--- src/rtl/fft_pkg.sv ---
// -----------------------------------------------------------------------------
// fft_pkg
// Shared constants for the FFT datapath.
//   TW_FRAC / TW_ONE : twiddle Q-format (1.0 == TW_ONE == 2**TW_FRAC)
//   DATA_W           : default butterfly data component width
//   TW_W             : default twiddle component width
//   RES_W            : default multiplier output component width
//   TAG_W_DEF        : default sideband tag width
// -----------------------------------------------------------------------------
package fft_pkg;
    localparam int TW_FRAC   = 7;
    localparam int TW_ONE    = 1 << TW_FRAC;
    localparam int DATA_W    = 8;
    localparam int TW_W      = 9;
    localparam int RES_W     = 9;
    localparam int TAG_W_DEF = 4;
endpackage

--- src/rtl/fft_scale.sv ---
// -----------------------------------------------------------------------------
// fft_scale
// Scales one signed product sum down by FRAC fraction bits to OUT_W bits.
// Build option (macro ROUND_SAT_EN):
//   defined   : round half-up, saturate to the OUT_W signed range, ovf flags a clip
//   undefined : truncate (floor), wrap to the low OUT_W bits, ovf tied 0
// Ports:
//   x   in  IN_W   signed full-precision value
//   y   out OUT_W  signed scaled value
//   ovf out 1      value was clipped (always 0 without ROUND_SAT_EN)
// -----------------------------------------------------------------------------
module fft_scale #(
    parameter int IN_W  = 18,
    parameter int FRAC  = 7,
    parameter int OUT_W = 9
) (
    input  logic signed [IN_W-1:0]  x,
    output logic signed [OUT_W-1:0] y,
    output logic                    ovf
);

`ifdef ROUND_SAT_EN
    // One guard bit keeps the rounding add from overflowing.
    localparam logic signed [IN_W:0] HALF  = (IN_W+1)'(1 << (FRAC-1));
    localparam logic signed [IN_W:0] MAX_V = (IN_W+1)'((1 << (OUT_W-1)) - 1);
    localparam logic signed [IN_W:0] MIN_V = -MAX_V - (IN_W+1)'(1);

    logic signed [IN_W:0] rounded;
    logic signed [IN_W:0] shifted;

    assign rounded = (IN_W+1)'(x) + HALF;
    assign shifted = rounded >>> FRAC;

    always_comb begin
        // NOTE: defaults come first so every path assigns y and ovf; no latch is inferred.
        y   = OUT_W'(shifted);
        ovf = 1'b0;
        if (shifted > MAX_V) begin
            y   = OUT_W'(MAX_V);
            ovf = 1'b1;
        end else if (shifted < MIN_V) begin
            y   = OUT_W'(MIN_V);
            ovf = 1'b1;
        end
    end
`else
    // Arithmetic shift floors toward -inf; the cast keeps the low OUT_W bits (wrap).
    assign y   = OUT_W'(x >>> FRAC);
    assign ovf = 1'b0;
`endif

endmodule

--- src/rtl/cmplx_twiddle_mult.sv ---
// -----------------------------------------------------------------------------
// cmplx_twiddle_mult
// Pipelined signed complex multiplier y = a * w (FFT data times twiddle) with a
// valid/ready handshake, global-enable back-pressure and an aligned sideband tag.
// Stages: S1 input regs -> S2 four partial products -> S3 scaled result regs.
// out_valid rises on the third rising edge, counting the edge that accepts the beat.
// Build option: ROUND_SAT_EN selects round/saturate scaling (see fft_scale).
// Ports:
//   clk, rst (async, active-high)
//   in_valid/in_ready   input handshake; in_ready = !(out_valid && !out_ready)
//   a_re, a_im          data, signed A_W
//   w_re, w_im          twiddle, signed B_W (1.0 == 2**FRAC_BITS)
//   in_tag              sideband, carried with the beat
//   out_valid/out_ready output handshake
//   y_re, y_im          result, signed OUT_W
//   out_tag             tag of the result beat
//   ovf                 result beat was saturated (0 without ROUND_SAT_EN)
// -----------------------------------------------------------------------------
module cmplx_twiddle_mult
    import fft_pkg::*;
#(
    parameter int A_W       = DATA_W,
    parameter int B_W       = TW_W,
    parameter int FRAC_BITS = TW_FRAC,
    parameter int OUT_W     = RES_W,
    parameter int TAG_W     = TAG_W_DEF
) (
    input  logic                    clk,
    input  logic                    rst,
    input  logic                    in_valid,
    output logic                    in_ready,
    input  logic signed [A_W-1:0]   a_re,
    input  logic signed [A_W-1:0]   a_im,
    input  logic signed [B_W-1:0]   w_re,
    input  logic signed [B_W-1:0]   w_im,
    input  logic [TAG_W-1:0]        in_tag,
    output logic                    out_valid,
    input  logic                    out_ready,
    output logic signed [OUT_W-1:0] y_re,
    output logic signed [OUT_W-1:0] y_im,
    output logic [TAG_W-1:0]        out_tag,
    output logic                    ovf
);

    localparam int P_W = A_W + B_W;   // full product width
    localparam int S_W = P_W + 1;     // sum/difference width

    // Whole pipeline advances together; bubbles are held, not squeezed out.
    logic en;
    assign en       = !(out_valid && !out_ready);
    assign in_ready = en;

    // ---------------- S1: input registers ----------------
    logic                  s1_valid;
    logic signed [A_W-1:0] s1_ar, s1_ai;
    logic signed [B_W-1:0] s1_wr, s1_wi;
    logic [TAG_W-1:0]      s1_tag;

    // NOTE: non-blocking assignments in clocked blocks so each stage samples pre-edge values.
    // NOTE: data registers are reset along with the valids so nothing stale or X survives a reset.
    always_ff @(posedge clk or posedge rst) begin
        if (rst) begin
            s1_valid <= 1'b0;
            s1_ar    <= '0;
            s1_ai    <= '0;
            s1_wr    <= '0;
            s1_wi    <= '0;
            s1_tag   <= '0;
        end else if (en) begin
            // in_ready == en, so a present beat is accepted exactly here.
            s1_valid <= in_valid;
            s1_ar    <= a_re;
            s1_ai    <= a_im;
            s1_wr    <= w_re;
            s1_wi    <= w_im;
            s1_tag   <= in_tag;
        end
    end

    // ---------------- S2: partial products ----------------
    logic                  s2_valid;
    logic signed [P_W-1:0] s2_rr, s2_ii, s2_ri, s2_ir;
    logic [TAG_W-1:0]      s2_tag;

    // Operands are sign-extended to the full product width before multiplying.
    function automatic logic signed [P_W-1:0] smul(input logic signed [A_W-1:0] d,
                                                   input logic signed [B_W-1:0] t);
        return P_W'(d) * P_W'(t);
    endfunction

    always_ff @(posedge clk or posedge rst) begin
        if (rst) begin
            s2_valid <= 1'b0;
            s2_rr    <= '0;
            s2_ii    <= '0;
            s2_ri    <= '0;
            s2_ir    <= '0;
            s2_tag   <= '0;
        end else if (en) begin
            s2_valid <= s1_valid;
            s2_rr    <= smul(s1_ar, s1_wr);
            s2_ii    <= smul(s1_ai, s1_wi);
            s2_ri    <= smul(s1_ar, s1_wi);
            s2_ir    <= smul(s1_ai, s1_wr);
            s2_tag   <= s1_tag;
        end
    end

    // ---------------- S3: combine, scale, register ----------------
    logic signed [S_W-1:0]   re_full, im_full;
    logic signed [OUT_W-1:0] re_scaled, im_scaled;
    logic                    re_ovf, im_ovf;

    assign re_full = S_W'(s2_rr) - S_W'(s2_ii);
    assign im_full = S_W'(s2_ri) + S_W'(s2_ir);

    fft_scale #(.IN_W(S_W), .FRAC(FRAC_BITS), .OUT_W(OUT_W)) u_scale_re (
        .x   (re_full),
        .y   (re_scaled),
        .ovf (re_ovf)
    );

    fft_scale #(.IN_W(S_W), .FRAC(FRAC_BITS), .OUT_W(OUT_W)) u_scale_im (
        .x   (im_full),
        .y   (im_scaled),
        .ovf (im_ovf)
    );

    always_ff @(posedge clk or posedge rst) begin
        if (rst) begin
            out_valid <= 1'b0;
            y_re      <= '0;
            y_im      <= '0;
            out_tag   <= '0;
            ovf       <= 1'b0;
        end else if (en) begin
            out_valid <= s2_valid;
            y_re      <= re_scaled;
            y_im      <= im_scaled;
            out_tag   <= s2_tag;
            ovf       <= re_ovf | im_ovf;
        end
    end

endmodule

--- config.mk ---
export PLATFORM = ihp-sg13g2
export DESIGN_NAME = cmplx_twiddle_mult
export DESIGN_NICKNAME = d
export VERILOG_FILES = /design/src/rtl/fft_pkg.sv /design/src/rtl/fft_scale.sv /design/src/rtl/cmplx_twiddle_mult.sv
export SDC_FILE = /design/constraint.sdc
export NUM_CORES = 1
export LEC_CHECK = 0
export BUFFER_PORTS_ARGS = -buffer_cell sg13g2_buf_2
export CORE_MARGIN = 20
export CORE_UTILIZATION = 32
export CTS_CLUSTER_SIZE = 4
export DETAILED_ROUTE_END_ITERATION = 12
export PLACE_DENSITY = 0.44
export SYNTH_ARGS = -nofsm -noshare
export SYNTH_HDL_FRONTEND = slang
export SYNTH_SLANG_ARGS = --single-unit
export TNS_END_PERCENT = 20
--- constraint.sdc ---
create_clock -name clk -period 7 [get_ports clk]
set_input_delay 1.4 -clock clk [delete_from_list [all_inputs] [get_ports clk]]
set_output_delay 1.4 -clock clk [all_outputs]
set_load 0.005 [all_outputs]
--- ihp-sg13g2_excerpts/config.mk ---
# Some lines of ihp-sg13g2/config.mk
# A value set with ?= is a default, which the design's own settings replace.
export DONT_USE_CELLS += \
sg13g2_lgcp_1 \
sg13g2_sighold \
sg13g2_slgcp_1 \
sg13g2_dfrbp_2
export CORE_MARGIN ?= 17.5
export PLACE_DENSITY ?= 0.65
export MIN_ROUTING_LAYER    ?= Metal2
export MAX_ROUTING_LAYER    ?= Metal5
--- ihp-sg13g2_excerpts/tech.lef ---
# Some lines of ihp-sg13g2/lef/sg13g2_tech.lef
LAYER Metal1
  TYPE ROUTING ;
  DIRECTION HORIZONTAL ;
  PITCH 0.42 ;
  WIDTH 0.16 ;
END Metal1
LAYER Metal2
  TYPE ROUTING ;
  DIRECTION VERTICAL ;
  PITCH 0.48 ;
  WIDTH 0.20 ;
END Metal2
LAYER Metal3
  TYPE ROUTING ;
  DIRECTION HORIZONTAL ;
  PITCH 0.42 ;
  WIDTH 0.20 ;
END Metal3
LAYER Metal4
  TYPE ROUTING ;
  DIRECTION VERTICAL ;
  PITCH 0.48 ;
  WIDTH 0.20 ;
END Metal4
LAYER Metal5
  TYPE ROUTING ;
  DIRECTION HORIZONTAL ;
  PITCH 0.42 ;
  WIDTH 0.20 ;
END Metal5
# Some lines of ihp-sg13g2/lef/sg13g2_stdcell.lef
SITE CoreSite
  CLASS CORE ;
  SIZE 0.48 BY 3.78 ;
END CoreSite
--- ihp-sg13g2_excerpts/setRC.tcl ---
# Some lines of ihp-sg13g2/setRC.tcl
# kohm/um and pF/um, for estimates until the routed wires are extracted.
set_layer_rc -layer Metal2 -resistance 2.53519E-03 -capacitance 1.69121E-04
set_layer_rc -layer Metal3 -resistance 1.54329E-03 -capacitance 1.82832E-04
set_layer_rc -layer Metal4 -resistance 6.31424E-04 -capacitance 1.66454E-04
set_layer_rc -layer Metal5 -resistance 6.84051E-04 -capacitance 8.57431E-05
set_wire_rc -signal -resistance 2.07259E-03 -capacitance 1.73072E-04
set_wire_rc -clock -resistance 2.48603E-03 -capacitance 1.44812E-04
--- ihp-sg13g2_excerpts/cells.lib ---
/* An excerpt, not the whole library; the values are those that the flow read. It holds, for a
   selection of cell families, the type with the most total area after synthesis of the first run.
   Some cells of the worst setup path after synthesis of the first run are included. Some of that
   path's arcs have their delay table, with only the index points near the path's slews and loads.
   Other cells, attributes and tables are omitted. */
/* ihp-sg13g2/lib/sg13g2_stdcell_typ_1p20V_25C.lib */
library (sg13g2_stdcell_typ_1p20V_25C) {
  delay_model : table_lookup;
  capacitive_load_unit (1,pf);
  leakage_power_unit : "1pW";
  time_unit : "1ns";
  voltage_unit : "1V";
  input_threshold_pct_fall : 50;
  input_threshold_pct_rise : 50;
  nom_temperature : 25;
  nom_voltage : 1.2;
  output_threshold_pct_fall : 50;
  output_threshold_pct_rise : 50;
  slew_lower_threshold_pct_fall : 20;
  slew_lower_threshold_pct_rise : 20;
  slew_upper_threshold_pct_fall : 80;
  slew_upper_threshold_pct_rise : 80;
  operating_conditions (sg13g2_stdcell_typ_1p20V_25C) {
    process : 1;
    temperature : 25;
    voltage : 1.2;
  }
  lu_table_template (TIMING_DELAY_7x7ds1) {
    variable_1 : input_net_transition;
    variable_2 : total_output_net_capacitance;
  }
  cell (sg13g2_buf_1) {
    area : 7.2576;
    pin (X) {
      direction : "output";
      function : "A";
      max_capacitance : 0.3;
      timing () {
        related_pin : "A";
        timing_sense : positive_unate;
        timing_type : combinational;
        cell_rise (TIMING_DELAY_7x7ds1) {
          index_1 ("0.0186, 0.0966, 0.174");
          index_2 ("0.0234, 0.039");
          values ( \
            "0.115315, 0.158891", \
            "0.149228, 0.192875", \
            "0.170779, 0.214343" \
          );
        }
        cell_fall (TIMING_DELAY_7x7ds1) {
          index_1 ("0.0186, 0.0966, 0.174");
          index_2 ("0.001, 0.0234, 0.039");
          values ( \
            "0.0526983, 0.107891, 0.142774", \
            "0.0854813, 0.142136, 0.177085", \
            "0.105421, 0.163464, 0.198522" \
          );
        }
      }
    }
    pin (A) {
      direction : "input";
      capacitance : 0.00226339;
      rise_capacitance : 0.00229273;
      fall_capacitance : 0.00223405;
    }
  }
  cell (sg13g2_dfrbpq_1) {
    area : 48.9888;
    cell_leakage_power : 510.516;
    pin (Q) {
      direction : "output";
      function : "IQ";
      max_capacitance : 0.3;
    }
    pin (CLK) {
      direction : "input";
      capacitance : 0.00276968;
      rise_capacitance : 0.00296935;
      fall_capacitance : 0.00253673;
    }
    pin (D) {
      direction : "input";
      capacitance : 0.00141962;
      rise_capacitance : 0.00140953;
      fall_capacitance : 0.00142972;
    }
    pin (RESET_B) {
      direction : "input";
      capacitance : 0.00508666;
      rise_capacitance : 0.00509659;
      fall_capacitance : 0.00507838;
    }
    ff (IQ,IQN) {
      clear : "RESET_B'";
      clocked_on : "CLK";
      next_state : "D";
    }
  }
  cell (sg13g2_inv_1) {
    area : 5.4432;
    pin (Y) {
      direction : "output";
      function : "!(A)";
      max_capacitance : 0.3;
      timing () {
        related_pin : "A";
        timing_sense : negative_unate;
        timing_type : combinational;
        cell_rise (TIMING_DELAY_7x7ds1) {
          index_1 ("0.0186, 0.0966");
          index_2 ("0.001, 0.0234");
          values ( \
            "0.0205647, 0.0848969", \
            "0.0398334, 0.127379" \
          );
        }
      }
    }
    pin (A) {
      direction : "input";
      capacitance : 0.00286745;
      rise_capacitance : 0.0029192;
      fall_capacitance : 0.00281571;
    }
  }
  cell (sg13g2_nand2_1) {
    area : 7.2576;
    cell_leakage_power : 81.2456;
    pin (Y) {
      direction : "output";
      function : "!(A*B)";
      max_capacitance : 0.3;
    }
    pin (A) {
      direction : "input";
      capacitance : 0.00288593;
      rise_capacitance : 0.00292764;
      fall_capacitance : 0.00284422;
    }
    pin (B) {
      direction : "input";
      capacitance : 0.00297812;
      rise_capacitance : 0.00309603;
      fall_capacitance : 0.0028602;
    }
  }
  cell (sg13g2_nor2b_1) {
    area : 9.072;
    pin (Y) {
      direction : "output";
      function : "!(A+!B_N)";
      max_capacitance : 0.3;
      timing () {
        related_pin : "A";
        timing_sense : negative_unate;
        timing_type : combinational;
        cell_fall (TIMING_DELAY_7x7ds1) {
          index_1 ("0.0186, 0.0966");
          index_2 ("0.001, 0.0234");
          values ( \
            "0.0218649, 0.0737125", \
            "0.0430792, 0.119788" \
          );
        }
      }
    }
    pin (A) {
      direction : "input";
      capacitance : 0.00292348;
      rise_capacitance : 0.00299738;
      fall_capacitance : 0.00284958;
    }
    pin (B_N) {
      direction : "input";
      capacitance : 0.00226593;
      rise_capacitance : 0.00229613;
      fall_capacitance : 0.00223574;
    }
  }
  cell (sg13g2_xnor2_1) {
    area : 14.5152;
    cell_leakage_power : 194.767;
    pin (Y) {
      direction : "output";
      function : "!(A^B)";
      max_capacitance : 0.3;
    }
    pin (A) {
      direction : "input";
      capacitance : 0.00562179;
      rise_capacitance : 0.00565498;
      fall_capacitance : 0.0055886;
    }
    pin (B) {
      direction : "input";
      capacitance : 0.00508831;
      rise_capacitance : 0.00510961;
      fall_capacitance : 0.00506701;
    }
  }
}
* Word-level counts from Yosys, hierarchy flattened *
Cells that the tools add are included.

storage, ports and cells
  bits in registers = 131
  output and inout bits = 25
  logic and storage cells = 25

cells by class
  $add $sub $neg = 2
  multiply operators = 4
  reduce and logical (&&, ||, !) cells = 3

operators by type and width
  cell                        number
  multiplier 8 x 9 -> 16 bit  4
  adder 16 bit                1
  subtractor 16 bit           1
  zero test 1 bit             2
  logical AND 1 bit           1

* Depth between registers and ports, before layout *
Gate-level depths: netlist of the first run.

  word-level depth = 3
  depth in mapped cells = 26
  mapped depth without buffers = 19

* Cells and area by module *
A second synthesis of the first run with hierarchy kept.

second synthesis, totals
  cells, all modules = 3026
  area total of the unflattened synthesis = 36212.8 sq um

modules (own cells, without submodules)
  module              instances  cells an instance  area each (sq um)  sequential area each (sq um)
  cmplx_twiddle_mult  1          3004               36053.1            6662.5
  fft_scale           2          11                 79.8               0.0

* Worst setup path after synthesis of the first run *
Ideal clock, no wire load.

  kind = input to output
  start = input port out_ready
  end = output port in_ready
  data arrival time = 1.910 ns
  data required time = 5.600 ns
  setup slack = 3.690 ns
  stages on the path = 5
  buffers on the path = 3
  cell sequence = nor2b_1 buf_1 inv_1 buf_1 buf_1

between the ends
  cells in the longest elaborated chain, start to end = 3

RTL lines
  element            line                      source
  start, declared    cmplx_twiddle_mult.sv:38  input logic out_ready,
  zero test 1 bit    cmplx_twiddle_mult.sv:50  assign en = !(out_valid && !out_ready);
  logical AND 1 bit  cmplx_twiddle_mult.sv:50
  zero test 1 bit    cmplx_twiddle_mult.sv:50
  end, declared      cmplx_twiddle_mult.sv:31  output logic in_ready,

No other way between the ends.

* Worst setup path in the final report of the first run *
  start = register s1_wr[2]
  end = register s2_ir[15]

between the ends
  cells in the longest elaborated chain, start to end = 1

RTL lines
  element                     line                       source
  start, declared             cmplx_twiddle_mult.sv:56   logic signed [B_W-1:0] s1_wr, s1_wi;
  start signal, assigned      cmplx_twiddle_mult.sv:74   s1_wr <= w_re;
  multiplier 8 x 9 -> 16 bit  cmplx_twiddle_mult.sv:88   return P_W'(d) * P_W'(t);
  end signal, assigned        cmplx_twiddle_mult.sv:104  s2_ir <= smul(s1_ai, s1_wr);
  end, declared               cmplx_twiddle_mult.sv:82   logic signed [P_W-1:0] s2_rr, s2_ii, s2_ri, s2_ir;

No other way between the ends.
A chain may end at the register's enable or synchronous reset.

* Use of the excerpt's cells after synthesis of the first run *
cells by type
  cell              number  area (sq um)
  dfrbpq_1          131     6417.5
  xnor2_1           376     5457.7
  nand2_1           460     3338.5
  buf_1             165     1197.5
  nor2b_1           69      626.0
  inv_1             65      353.8
  other types (29)  1568    16412.1
  all cells         2834    33803.1

* Cell delays on the worst setup path before layout of the first run *
Ideal clock, no wire load.

launch
  kind = input to output
  arrival at the input port = 1.4000 ns

arc by arc
  cell     pins    transitions   slew at the input (ns)  fanout  load (pF)  cell delay (ns)
  nor2b_1  A -> Y  rise -> fall  0.0000                  1       0.0022     0.0193
  buf_1    A -> X  fall -> fall  0.0219                  5       0.0131     0.0840
  inv_1    A -> Y  fall -> rise  0.0499                  6       0.0145     0.0725
  buf_1    A -> X  rise -> rise  0.0706                  10      0.0286     0.1524
  buf_1    A -> X  rise -> rise  0.1248                  10      0.0320     0.1812

at the end point
  data arrival time = 1.9095 ns
  data required time = 5.6000 ns
  setup slack = 3.6905 ns

==> summary.md, run 1 <==
| Metric | Value |
|---|---|
| DIE AREA | `133,000 sq um` |
| Post-CTS setup buffer count | `0` |
| Number of I/O pins | `67` |
| Mapped Cells | `between 2,000 and 3,000` |
| Metal4 wire len | `1930 um` |
| Post-Syn Area | `33,800 sq um` |
| CP max FO | `8` |
| Pins over their fanout limit | `1` |
| Initial antenna violation count | `0` |
| Unrepaired setup endpoints after global routing | `no` |
| DRC viols | `0` |
| Post-cts resize count | `0` |
| Slew @ Worst Pin | `0.553 ns` |
| Largest family of logic cells by synthesized area | `simple AND/OR/NAND/NOR gates` |
| Gr usage total | `0.0790` |
| CTS HTree Levels | `5` |
| Max-slew violations | `0` |
| Diode count | `0` |
| Tap cells | `0` |
| DR vias | `18,189` |
| Root buffer cell | `buf_16` |
| Post-Route WL | `a little over 80,000 um` |
| Clk_skew | `0.0191 ns` |
| Clock transition at the registers of the reported paths | `0.02 ns` |
| Crit share post-route | `0.556` |
| Synth top area share | `0.190` |
| Synth warnings | `1` |
| Top post-synthesis cells by area | `dfrbpq_1 (19%), xnor2_1 (16%), nand2_1 (9.9%)` |
| Core Region | `104,000 sq um` |
| # hold bufs at CTS | `0` |
| Slowest stage cell, crit path | `nand4_1` |
| DRT Metal2 WL | `40,700 um` |
| Post-Route Setup TNS | `0 ns` |
| Cell family with most CP delay | `simple AND/OR/NAND/NOR gates` |
| Hold Slack | `0.279 ns` |
| Critical path class | `reg -> reg` |
| Initial Util | `0.324` |
| RePlAce Congestion | `0.474` |
| Fin. Hold Viols | `0` |
| Gr ovfl total | `0` |
| Area grow syn2layout | `4.81%` |
| Simple-gate share of the synthesized area | `0.282` |
| Worst path cell trace | `buf_1 > buf_1 > buf_1 > nand2_1 > a21oi_1 > xnor2_1 > xor2_1 > xnor2_1 > xnor2_1 > or3_1 > nand2_1 > o21ai_1 > nand4_1 > a21oi_1 > a21o_1 > nand4_1 > nand3_1 > a22oi_1 > or3_1 > o21ai_1 > xnor2_1 > a21oi_1` |
| Register bit total from synthesis | `around 130` |
| Register area share after synthesis | `0.190` |
| CP Data Arrival Time | `4.08 ns` |
| XOR/XNOR Fraction of Synth Area | `0.214` |
| Crit. End Element | `flip-flop` |
| Routed Antenna Nets | `0` |
| Pre-antenna DRT Iters | `5` |
| Post-synthesis compound-gate area fraction | `0.191` |
| Via density | `6.27` |
| DP Area | `33,200 sq um` |
| Outcome | `complete, but fails checks` |
| Final instance area | `35,400 sq um` |
| Most common cell after layout, fill and taps aside | `nand2_1` |
| Total CTS buffers | `49` |
| Layout cell share with drive strength beyond 1 | `0.0441` |
| FP Rows | `85` |
| Largest net degree at the start of global routing | `17` |
| TritonCTS clock tree | `done` |
| Upper clock frequency limit | `257 MHz` |
| Most frequent cells in the layout | `nand2_1 (460), xnor2_1 (376), o21ai_1 (326)` |
| Synth area leader | `dfrbpq_1` |
| Net count, final | `2,943` |
| CTS Buffer Depth | `3` |
| Worst-skew pair later-pin latency | `0.31 ns` |
| Routed Metal3 length | `38,200 um` |
| Distinct cells, synth | `35` |
| Minimum clock period | `3.89 ns` |
| Vias in the first global route | `about 18,000` |
| First-pass GRT wire length | `approximately 120,000 um` |
| Worst rel slew slack | `0.779` |
| CP startpoint kind | `flip-flop` |
| Worst endpoint required time | `roughly 7 ns` |
| Detailed Place HPWL | `slightly below 70,000 um` |
| Wire per inst | `27.9 um` |
| Initial drt markers | `940` |
| Die X | `365 um` |
| IO buf count | `65` |
| CP bufs+invs | `3` |
| Hold WC Path Type | `reg -> reg` |
| DIE HEIGHT | `365 um` |
| Post-synthesis mux area share | `0.0301` |
| Final setup vio count | `0` |
| CP most frequent cell | `xnor2_1` |
| Syn_area_per_cell | `11.9 sq um` |
| CP max stage delay | `around 0.30 ns` |
| Violated checks | `max-fanout violations` |
| Synthesized net count | `2,876` |
| Max Cap Viol | `0` |
| Clk sink count | `131` |
## final cells by class
cell class / instances / area, sq um
clock buffers: 49 / 2220
clock inverters: 3 / 16.3
fillers: 7070 / 68800
inverters: 65 / 354
multi-input cells: 2374 / 24300
flip-flops and latches: 131 / 6420
tie cells: 1 / 7.26
repair buffers: 279 / 2140
## stage by stage
| step | setup slack [ns] | utilization | cells |
|---|---|---|---|
| 6_report | 3.11 | 0.340 | 2902 |
| 5_1_grt | 2.67 | 0.340 | 2902 |
| 4_1_cts | 3.13 | 0.340 | 2902 |
| 3_5_place_dp | 3.09 | 0.318 | 2850 |
| 3_3_place_gp | 3.22 | 0.318 | 2850 |
| 2_1_floorplan | 3.15 | - | 2834 |
## cells in the mapped netlist (all sizes together)
master / count
and4: 5
dfrbpq: 131
nand2b: 91
nor4: 9
nor3: 41
xor2: 123
inv: 65
tielo: 1
mux2: 56
and3: 8
a221oi: 29
a21o: 47
nor2b: 70
a22oi: 73
buf: 263
nand3b: 14
a21oi: 185
nand4: 32
o21ai: 326
and2: 87
or3: 10
or2: 67
xnor2: 376
nand3: 47
nand2: 468
nor2: 210
## metal layers
layer   share of wire  track usage
Metal4          0.024      0.00133
Metal2           0.50        0.183
Metal5              0            0
Metal3           0.47        0.136
## registers in the layout (all words and copies together), names as in the netlist
name,cells
out_valid,1
s2_rr,16
s1_tag,4
s2_valid,1
s1_wr,9
s2_ir,16
y_re,9
s1_ar,8
s1_valid,1
y_im,9
s2_tag,4
s2_ii,16
s1_ai,8
s1_wi,9
s2_ri,16
out_tag,4
## cell families (layout without fill, tap and decap cells)
family                    count (synthesis)  in the layout
muxes                                    56             56
xor gates and xnor gates                499            499
other                                     1              1
DFF                                     131            131
AOI/OAI and AO/OA                       660            660
and+or+nand+nor                        1159           1159
buffers and inverters                   328            396
## worst reg2reg max path, stage by stage (launching register included)
cell and delay [ns]:
dfrbpq_1 0.24, buf_1 0.19, buf_1 0.19, buf_1 0.19, nand2_1 0.13, a21oi_1 0.23, xnor2_1 0.15, xor2_1 0.20
xnor2_1 0.13, xnor2_1 0.16, or3_1 0.14, nand2_1 0.12, o21ai_1 0.13, nand4_1 0.23, a21oi_1 0.27, a21o_1 0.13
nand4_1 0.30, nand3_1 0.12, a22oi_1 0.07, or3_1 0.16, o21ai_1 0.11, xnor2_1 0.11, a21oi_1 0.07
## path summary, 6_finish.rpt
path	from	end	slack [ns]	cells after the start
setup / recovery	s1_wr[2]$_DFFE_PP0N_	s2_ir[15]$_DFFE_PP0N_	3.11	22
setup reg to reg	s1_wr[2]$_DFFE_PP0N_	s2_ir[15]$_DFFE_PP0N_	3.11	22
hold reg to reg	y_re[1]$_DFFE_PP0N_	y_re[1]$_DFFE_PP0N_	0.28	2
min in group asynchronous	rst	out_tag[1]$_DFFE_PP0N_	1.46	2
hold / removal	y_re[1]$_DFFE_PP0N_	y_re[1]$_DFFE_PP0N_	0.28	2
max in group asynchronous	rst	s1_ai[0]$_DFFE_PP0N_	3.95	8
Power of run 1 is not shown: default switching activity piles up to over one toggle a cycle in this logic, so the estimate is an artifact.
==> inputs of run 2 (changes only) <==
- ABC_AREA: unset -> 1
- clock period: 7 -> 4.08 ns (I/O delays scaled with it)
==> summary.md, run 2 <==
| Metric | Value |
|---|---|
| Outcome | `complete, but fails checks (unchanged)` |
| Violated checks | `max-fanout violations (unchanged)` |
| Clk_skew | `0.0405 ns (was 0.0191 ns)` |
| Wire per inst | `25.3 um (was 27.9 um)` |
| Top post-synthesis cells by area | `dfrbpq_1 (22%), xnor2_1 (16%), nand2_1 (12%) (was dfrbpq_1 (19%), xnor2_1 (16%), nand2_1 (9.9%))` |
| Diode count | `0 (unchanged)` |
| Pre-antenna DRT Iters | `4 (was 5)` |
| Worst path cell trace | `buf_1 > buf_1 > nand2_1 > xnor2_1 > xnor2_1 > xnor2_1 > xor2_1 > xnor2_1 > xnor2_1 > xnor2_1 > xnor2_1 > xnor2_1 > nand2_2 > nand2_2 > a21oi_2 > nand2_2 > nand3_1 > nand2_1 > nand2_1 > nand2_1 > nand2_1 > nand2_1 > nand3_1 > nand2_1 (was buf_1 > buf_1 > buf_1 > nand2_1 > a21oi_1 > xnor2_1 > xor2_1 > xnor2_1 > xnor2_1 > or3_1 > nand2_1 > o21ai_1 > nand4_1 > a21oi_1 > a21o_1 > nand4_1 > nand3_1 > a22oi_1 > or3_1 > o21ai_1 > xnor2_1 > a21oi_1)` |
| CP max FO | `8 (unchanged)` |
| Core Region | `90,900 sq um (was 104,000 sq um)` |
| Primary FF master, synth | `dfrbpq_1 (unchanged)` |
| Pins over their fanout limit | `1 (unchanged)` |
| Largest net degree at the start of global routing | `17 (unchanged)` |
| Worst endpoint required time | `4.26 ns (was 7.19 ns)` |
| Unrepaired setup endpoints after global routing | `no (unchanged)` |
| Final setup vio count | `0 (unchanged)` |
| Vias in the first global route | `15,693 (was 18,108)` |
| Syn_area_per_cell | `11.9 sq um (about the same)` |
| CTS Buffer Depth | `3 (unchanged)` |
| Metal2 Use GR | `0.175 (was 0.183)` |
| Setup ws final | `0.870 ns (was 3.11 ns)` |
| Metal3 Usage GRT | `0.127 (was 0.136)` |
| Net count, final | `2,687 (was 2,943)` |
| Most used routing layer | `Metal2 (unchanged)` |
| First-pass GRT wire length | `103,000 um (was 123,000 um)` |
| CP Data Arrival Time | `3.39 ns (was 4.08 ns)` |
| Die X | `345 um (was 365 um)` |
| Via density | `5.64 (was 6.27)` |
| Hold WC Path Type | `reg -> reg (unchanged)` |
| Slowest stage cell, crit path | `dfrbpq_1 (was nand4_1)` |
| # hold bufs at CTS | `0 (unchanged)` |
| Metal4 Usage GRT | `0.00168 (was 0.00133)` |
| Dpl ws | `0.867 ns (was 3.09 ns)` |
| Synth top area share | `0.216 (was 0.190)` |
| CP bufs+invs | `2 (was 3)` |
| TritonCTS clock tree | `done (unchanged)` |
| Worst rel slew slack | `0.855 (was 0.779)` |
| Slew @ Worst Pin | `0.364 ns (was 0.553 ns)` |
| Critical path class | `reg -> reg (unchanged)` |
| Clk sink count | `131 (unchanged)` |
| Fin cells | `2,646 (was 2,902)` |
| Cell family with most CP delay | `XOR/XNOR gates (was simple AND/OR/NAND/NOR gates)` |
| Tap cells | `0 (unchanged)` |
| Detailed Place HPWL | `55,800 um (was 67,300 um)` |
| Number of I/O pins | `67 (unchanged)` |
| Most common cell after layout, fill and taps aside | `nand2_1 (unchanged)` |
| Mapped Cells | `2,505 (was 2,834)` |
| RePlAce Congestion | `0.468 (was 0.474)` |
| Max-slew violations | `0 (unchanged)` |
| Register bit total from synthesis | `131 (unchanged)` |
| CP max stage delay | `0.31 ns (was 0.30 ns)` |
| Clock transition at the registers of the reported paths | `0.02 ns (about the same)` |
| Post-Syn Area | `29,700 sq um (was 33,800 sq um)` |
| Area grow syn2layout | `7.12% (was 4.81%)` |
| Routed Antenna Nets | `0 (unchanged)` |
| Initial antenna violation count | `0 (unchanged)` |
| Register area share after synthesis | `0.216 (was 0.190)` |
| Crit. End Element | `flip-flop (unchanged)` |
| Synth area leader | `dfrbpq_1 (unchanged)` |
| Upper clock frequency limit | `312 MHz (was 257 MHz)` |
| Post-cts resize count | `0 (unchanged)` |
| Worst-skew pair later-pin latency | `0.32 ns (was 0.31 ns)` |
| Max Cap Viol | `0 (unchanged)` |
| Commonest cells post-synth | `nand2_1 (473), xnor2_1 (335), nor2_1 (272), inv_1 (235), a21oi_1 (207) (was nand2_1 (460), xnor2_1 (376), o21ai_1 (326), nor2_1 (209), a21oi_1 (182))` |
| Crit share post-route | `0.787 (was 0.556)` |
| Gr ovfl total | `0 (unchanged)` |
| DR vias | `14,936 (was 18,189)` |
| Fin. Hold Viols | `0 (unchanged)` |
| DIE HEIGHT | `345 um (was 365 um)` |
| Post-Route Setup TNS | `0 ns (unchanged)` |
| Synthesized net count | `2,547 (was 2,876)` |
| Root buffer cell | `buf_16 (unchanged)` |
| Post-Route WL | `67,100 um (was 80,800 um)` |
| Util after Layout | `0.351 (was 0.340)` |
| Minimum clock period | `3.21 ns (was 3.89 ns)` |
| Count leader, synth | `nand2_1 (unchanged)` |
| CP most frequent cell | `xnor2_1 (unchanged)` |
| DIE AREA | `119,000 sq um (was 133,000 sq um)` |
| Most frequent cells in the layout | `nand2_1 (473), xnor2_1 (335), nor2_1 (272) (was nand2_1 (460), xnor2_1 (376), o21ai_1 (326))` |
| Post-CTS setup buffer count | `0 (unchanged)` |
| IO buf count | `65 (unchanged)` |
| DRC viols | `0 (unchanged)` |
| Synth warnings | `1 (unchanged)` |
| FP Rows | `79 (was 85)` |
| CTS HTree Levels | `5 (unchanged)` |
| Placed instance count | `2,594 (was 2,850)` |
| Initial Util | `0.327 (was 0.324)` |
| Initial drt markers | `480 (was 940)` |
| Total CTS buffers | `49 (unchanged)` |
| Layout cell share with drive strength beyond 1 | `0.0718 (was 0.0441)` |
| CP startpoint kind | `flip-flop (unchanged)` |
| Gr usage total | `0.0749 (was 0.0790)` |
| Distinct cells, synth | `31 (was 35)` |
## run 2: final cells by class
| cell class | count | area [sq um] |
|---|---|---|
| fill | 6217 | 59000 |
| multi-input combinational | 2021 | 20300 |
| sequential | 131 | 6420 |
| clock buffer | 49 | 2220 |
| timing repair buffer | 197 | 1560 |
| inverter | 244 | 1360 |
| clock inverter | 3 | 16.3 |
| tie | 1 | 7.26 |
## run 2: worst paths after layout
check	startpoint	to	slack, ns	depth (start not counted)
max	s1_ai[6]$_DFFE_PP0N_	s2_ir[15]$_DFFE_PP0N_	0.87	24
min	s2_valid$_DFFE_PP0N_	out_valid$_DFFE_PP0N_	0.28	1
max reg2reg	s1_ai[6]$_DFFE_PP0N_	s2_ir[15]$_DFFE_PP0N_	0.87	24
min reg2reg	s2_valid$_DFFE_PP0N_	out_valid$_DFFE_PP0N_	0.28	1
max in group asynchronous	rst	s2_tag[2]$_DFFE_PP0N_	2.36	6
min in group asynchronous	rst	y_re[1]$_DFFE_PP0N_	0.84	2
## run 2: routing by layer
metal | routed length [um] | up-vias
Metal4 | 1300 | 3
Metal5 | 12 | -
Metal3 | 30500 | 131
Metal1 | - | 8183
Metal2 | 35200 | 6619
## run 2: per-stage QoR
step	area (sq um)	hold slack (ns)
2_1_floorplan	29700	0.263
3_3_place_gp	29600	0.275
3_5_place_dp	29600	0.274
4_1_cts	31900	0.289
5_1_grt	31900	0.281
6_report	31900	0.281
## run 2: logic make-up (layout without fill, tap and decap cells)
family          after synthesis  count (layout)  share of synthesized area
xor+xnor                    498             498                      0.243
mux                          18              18                     0.0110
flops                       131             131                      0.216
other cells                   1               1                   0.000244
compound gates              390             390                      0.127
buf+inv                     352             493                      0.102
simple gates               1115            1115                      0.301
## run 2: worst register-to-register path, delay by kind of cell, from the launching register on
family                    cells  stage delay, ns
xor gates and xnor gates      9            1.30
and+or+nand+nor              12            0.91
buffers and inverters         2            0.53
DFF                           1            0.31
AOI/OAI and AO/OA             1            0.08
Power of run 2 is left out for the same reason.
==> inputs of run 3 (changes only) <==
- PLACE_DENSITY: 0.44 -> 0.46
- clock period: 4.08 -> 2.84 ns (I/O delays scaled with it)
==> summary.md, run 3 (same netlist as run 2, synthesis figures left out) <==
| Metric | Value |
|---|---|
| DRC viols | `0 (unchanged)` |
| CP startpoint kind | `flip-flop (unchanged)` |
| Clk sink count | `131 (unchanged)` |
| Dpl ws | `-0.191 ns (was 0.867 ns)` |
| DIE HEIGHT | `345 um (unchanged)` |
| Wire per inst | `23.0 um (was 25.3 um)` |
| Initial antenna violation count | `0 (unchanged)` |
| RePlAce Congestion | `0.467 (was 0.468)` |
| Most frequent cells in the layout | `nand2_1 (451), buf_1 (439), xnor2_1 (335) (was nand2_1 (473), xnor2_1 (335), nor2_1 (272))` |
| Crit share post-route | `0.982 (was 0.787)` |
| Hold WC Path Type | `reg -> reg (unchanged)` |
| Via density | `5.36 (was 5.64)` |
| Upper clock frequency limit | `359 MHz (was 312 MHz)` |
| Post-Route WL | `69,700 um (was 67,100 um)` |
| Layout cell share with drive strength beyond 1 | `0.106 (was 0.0718)` |
| Vias in the first global route | `16,710 (was 15,693)` |
| Fin. Hold Viols | `0 (unchanged)` |
| Initial drt markers | `536 (was 480)` |
| Outcome | `complete, but fails checks (unchanged)` |
| DR vias | `16,260 (was 14,936)` |
| Gr usage total | `0.0777 (was 0.0749)` |
| First-pass GRT wire length | `108,000 um (was 103,000 um)` |
| IO buf count | `65 (unchanged)` |
| Initial Util | `0.327 (unchanged)` |
| Critical path class | `reg -> reg (unchanged)` |
| Root buffer cell | `buf_16 (unchanged)` |
| Final setup vio count | `0 (unchanged)` |
| Total CTS buffers | `49 (unchanged)` |
| Core Region | `90,900 sq um (unchanged)` |
| DIE AREA | `119,000 sq um (unchanged)` |
| CP Data Arrival Time | `2.98 ns (was 3.39 ns)` |
| CTS HTree Levels | `5 (unchanged)` |
| Post-Route Setup TNS | `0 ns (unchanged)` |
| Clock transition at the registers of the reported paths | `0.02 ns (about the same)` |
| Crit. End Element | `flip-flop (unchanged)` |
| Setup ws final | `0.0514 ns (was 0.870 ns)` |
| Most common cell after layout, fill and taps aside | `nand2_1 (unchanged)` |
| Worst rel slew slack | `0.841 (was 0.855)` |
| Number of I/O pins | `67 (unchanged)` |
| Worst endpoint required time | `3.04 ns (was 4.26 ns)` |
| Pins over their fanout limit | `1 (unchanged)` |
| Tap cells | `0 (unchanged)` |
| Area grow syn2layout | `19.0% (was 7.12%)` |
| Pre-antenna DRT Iters | `4 (unchanged)` |
| Gr ovfl total | `0 (unchanged)` |
| Max Cap Viol | `0 (unchanged)` |
| Routed Antenna Nets | `0 (unchanged)` |
| Worst-skew pair later-pin latency | `0.33 ns (was 0.32 ns)` |
| Unrepaired setup endpoints after global routing | `yes (was no)` |
| Net count, final | `3,073 (was 2,687)` |
| Die X | `345 um (unchanged)` |
| Violated checks | `max-fanout violations (unchanged)` |
| Clk_skew | `0.0493 ns (was 0.0405 ns)` |
| TritonCTS clock tree | `done (unchanged)` |
| Slew @ Worst Pin | `0.398 ns (was 0.364 ns)` |
| FP Rows | `79 (unchanged)` |
| Detailed Place HPWL | `57,700 um (was 55,800 um)` |
| # hold bufs at CTS | `0 (unchanged)` |
| CP max FO | `6 (was 8)` |
| Minimum clock period | `2.79 ns (was 3.21 ns)` |
| Max-slew violations | `0 (unchanged)` |
| Largest net degree at the start of global routing | `17 (unchanged)` |
| CTS Buffer Depth | `3 (unchanged)` |
| Diode count | `0 (unchanged)` |
[run 3: cell count changes in the layout (fill, tap and decap cells not counted), moves of 5 or more]
| cell | delta |
|---|---|
| buf_1 | +312 |
| nand2_1 | -22 |
| buf_8 | +21 |
| a21oi_2 | +7 |
| dfrbpq_1 | -20 |
| nand2_2 | +22 |
| buf_4 | +17 |
| buf_2 | +35 |
| a21oi_1 | -7 |
| inv_1 | -5 |
| dfrbpq_2 | +20 |
[run 3: through the flow]
stage                     area, sq um  utilization  cells  hold slack [ns]
after floorplan                 29700            -   2505            0.263
after detailed placement        32400        0.357   2926            0.282
after CTS                       34700        0.381   2979            0.288
after global routing            35400        0.390   3032            0.241
final                           35400        0.390   3032            0.285
after global placement          32400        0.357   2926            0.278
[run 3: final cells by class]
| cell class | count | area, sq um |
|---|---|---|
| Sequential cell | 131 | 6450 |
| Clock buffer | 49 | 2220 |
| Inverter | 244 | 1370 |
| Fill cell | 6087 | 55500 |
| Timing Repair Buffer | 583 | 4930 |
| Multi-Input combinational cell | 2021 | 20400 |
| Clock inverter | 3 | 16.3 |
| Tie cell | 1 | 7.26 |
[run 3: path summary, 6_finish.rpt]
| path | cells after the start | slack (ns) | endpoint | startpoint |
|---|---|---|---|---|
| setup / recovery | 25 | 0.05 | s2_ii[13]$_DFFE_PP0N_ | s1_ai[7]$_DFFE_PP0N_ |
| hold / removal | 2 | 0.29 | s2_rr[0]$_DFFE_PP0N_ | s2_rr[0]$_DFFE_PP0N_ |
| setup reg to reg | 25 | 0.05 | s2_ii[13]$_DFFE_PP0N_ | s1_ai[7]$_DFFE_PP0N_ |
| hold reg to reg | 2 | 0.29 | s2_rr[0]$_DFFE_PP0N_ | s2_rr[0]$_DFFE_PP0N_ |
| max in group asynchronous | 4 | 1.51 | s2_ir[14]$_DFFE_PP0N_ | rst |
| min in group asynchronous | 2 | 0.55 | s2_ir[10]$_DFFE_PP0N_ | rst |
[run 3: worst max-delay path, stage by stage, from the launching register on]
cell	delay, ns
dfrbpq_2	0.22
buf_2	0.10
nand2_2	0.07
xnor2_1	0.10
nor2_1	0.05
nor2_1	0.12
xnor2_1	0.15
xor2_1	0.19
xnor2_1	0.15
xor2_1	0.19
xnor2_1	0.16
xnor2_1	0.15
xnor2_1	0.13
nand2_2	0.05
nand2_2	0.05
nand2_2	0.04
nand2_2	0.07
nand2_2	0.05
nand2_2	0.06
nand2_2	0.04
nand2_2	0.06
nand2_2	0.04
buf_1	0.07
nand3b_1	0.19
buf_4	0.15
o21ai_1	0.04
[run 3: routing by layer]
layer,track usage,vias up,wire length [um]
Metal5,0,-,0
Metal1,-,8956,-
Metal3,0.129,139,31000
Metal2,0.185,7165,37400
Metal4,0.00175,0,1250
[run 3: repair_timing]
item / 4_1_cts / 5_1_grt
setup buffers: 1 / 54
setup endpoints to repair: 4 / 17
pin swaps: 1 / 94
gates resized for setup: 3 / 86
hold endpoints to repair: 0 / 0
Power of run 3 is left out for the same reason.
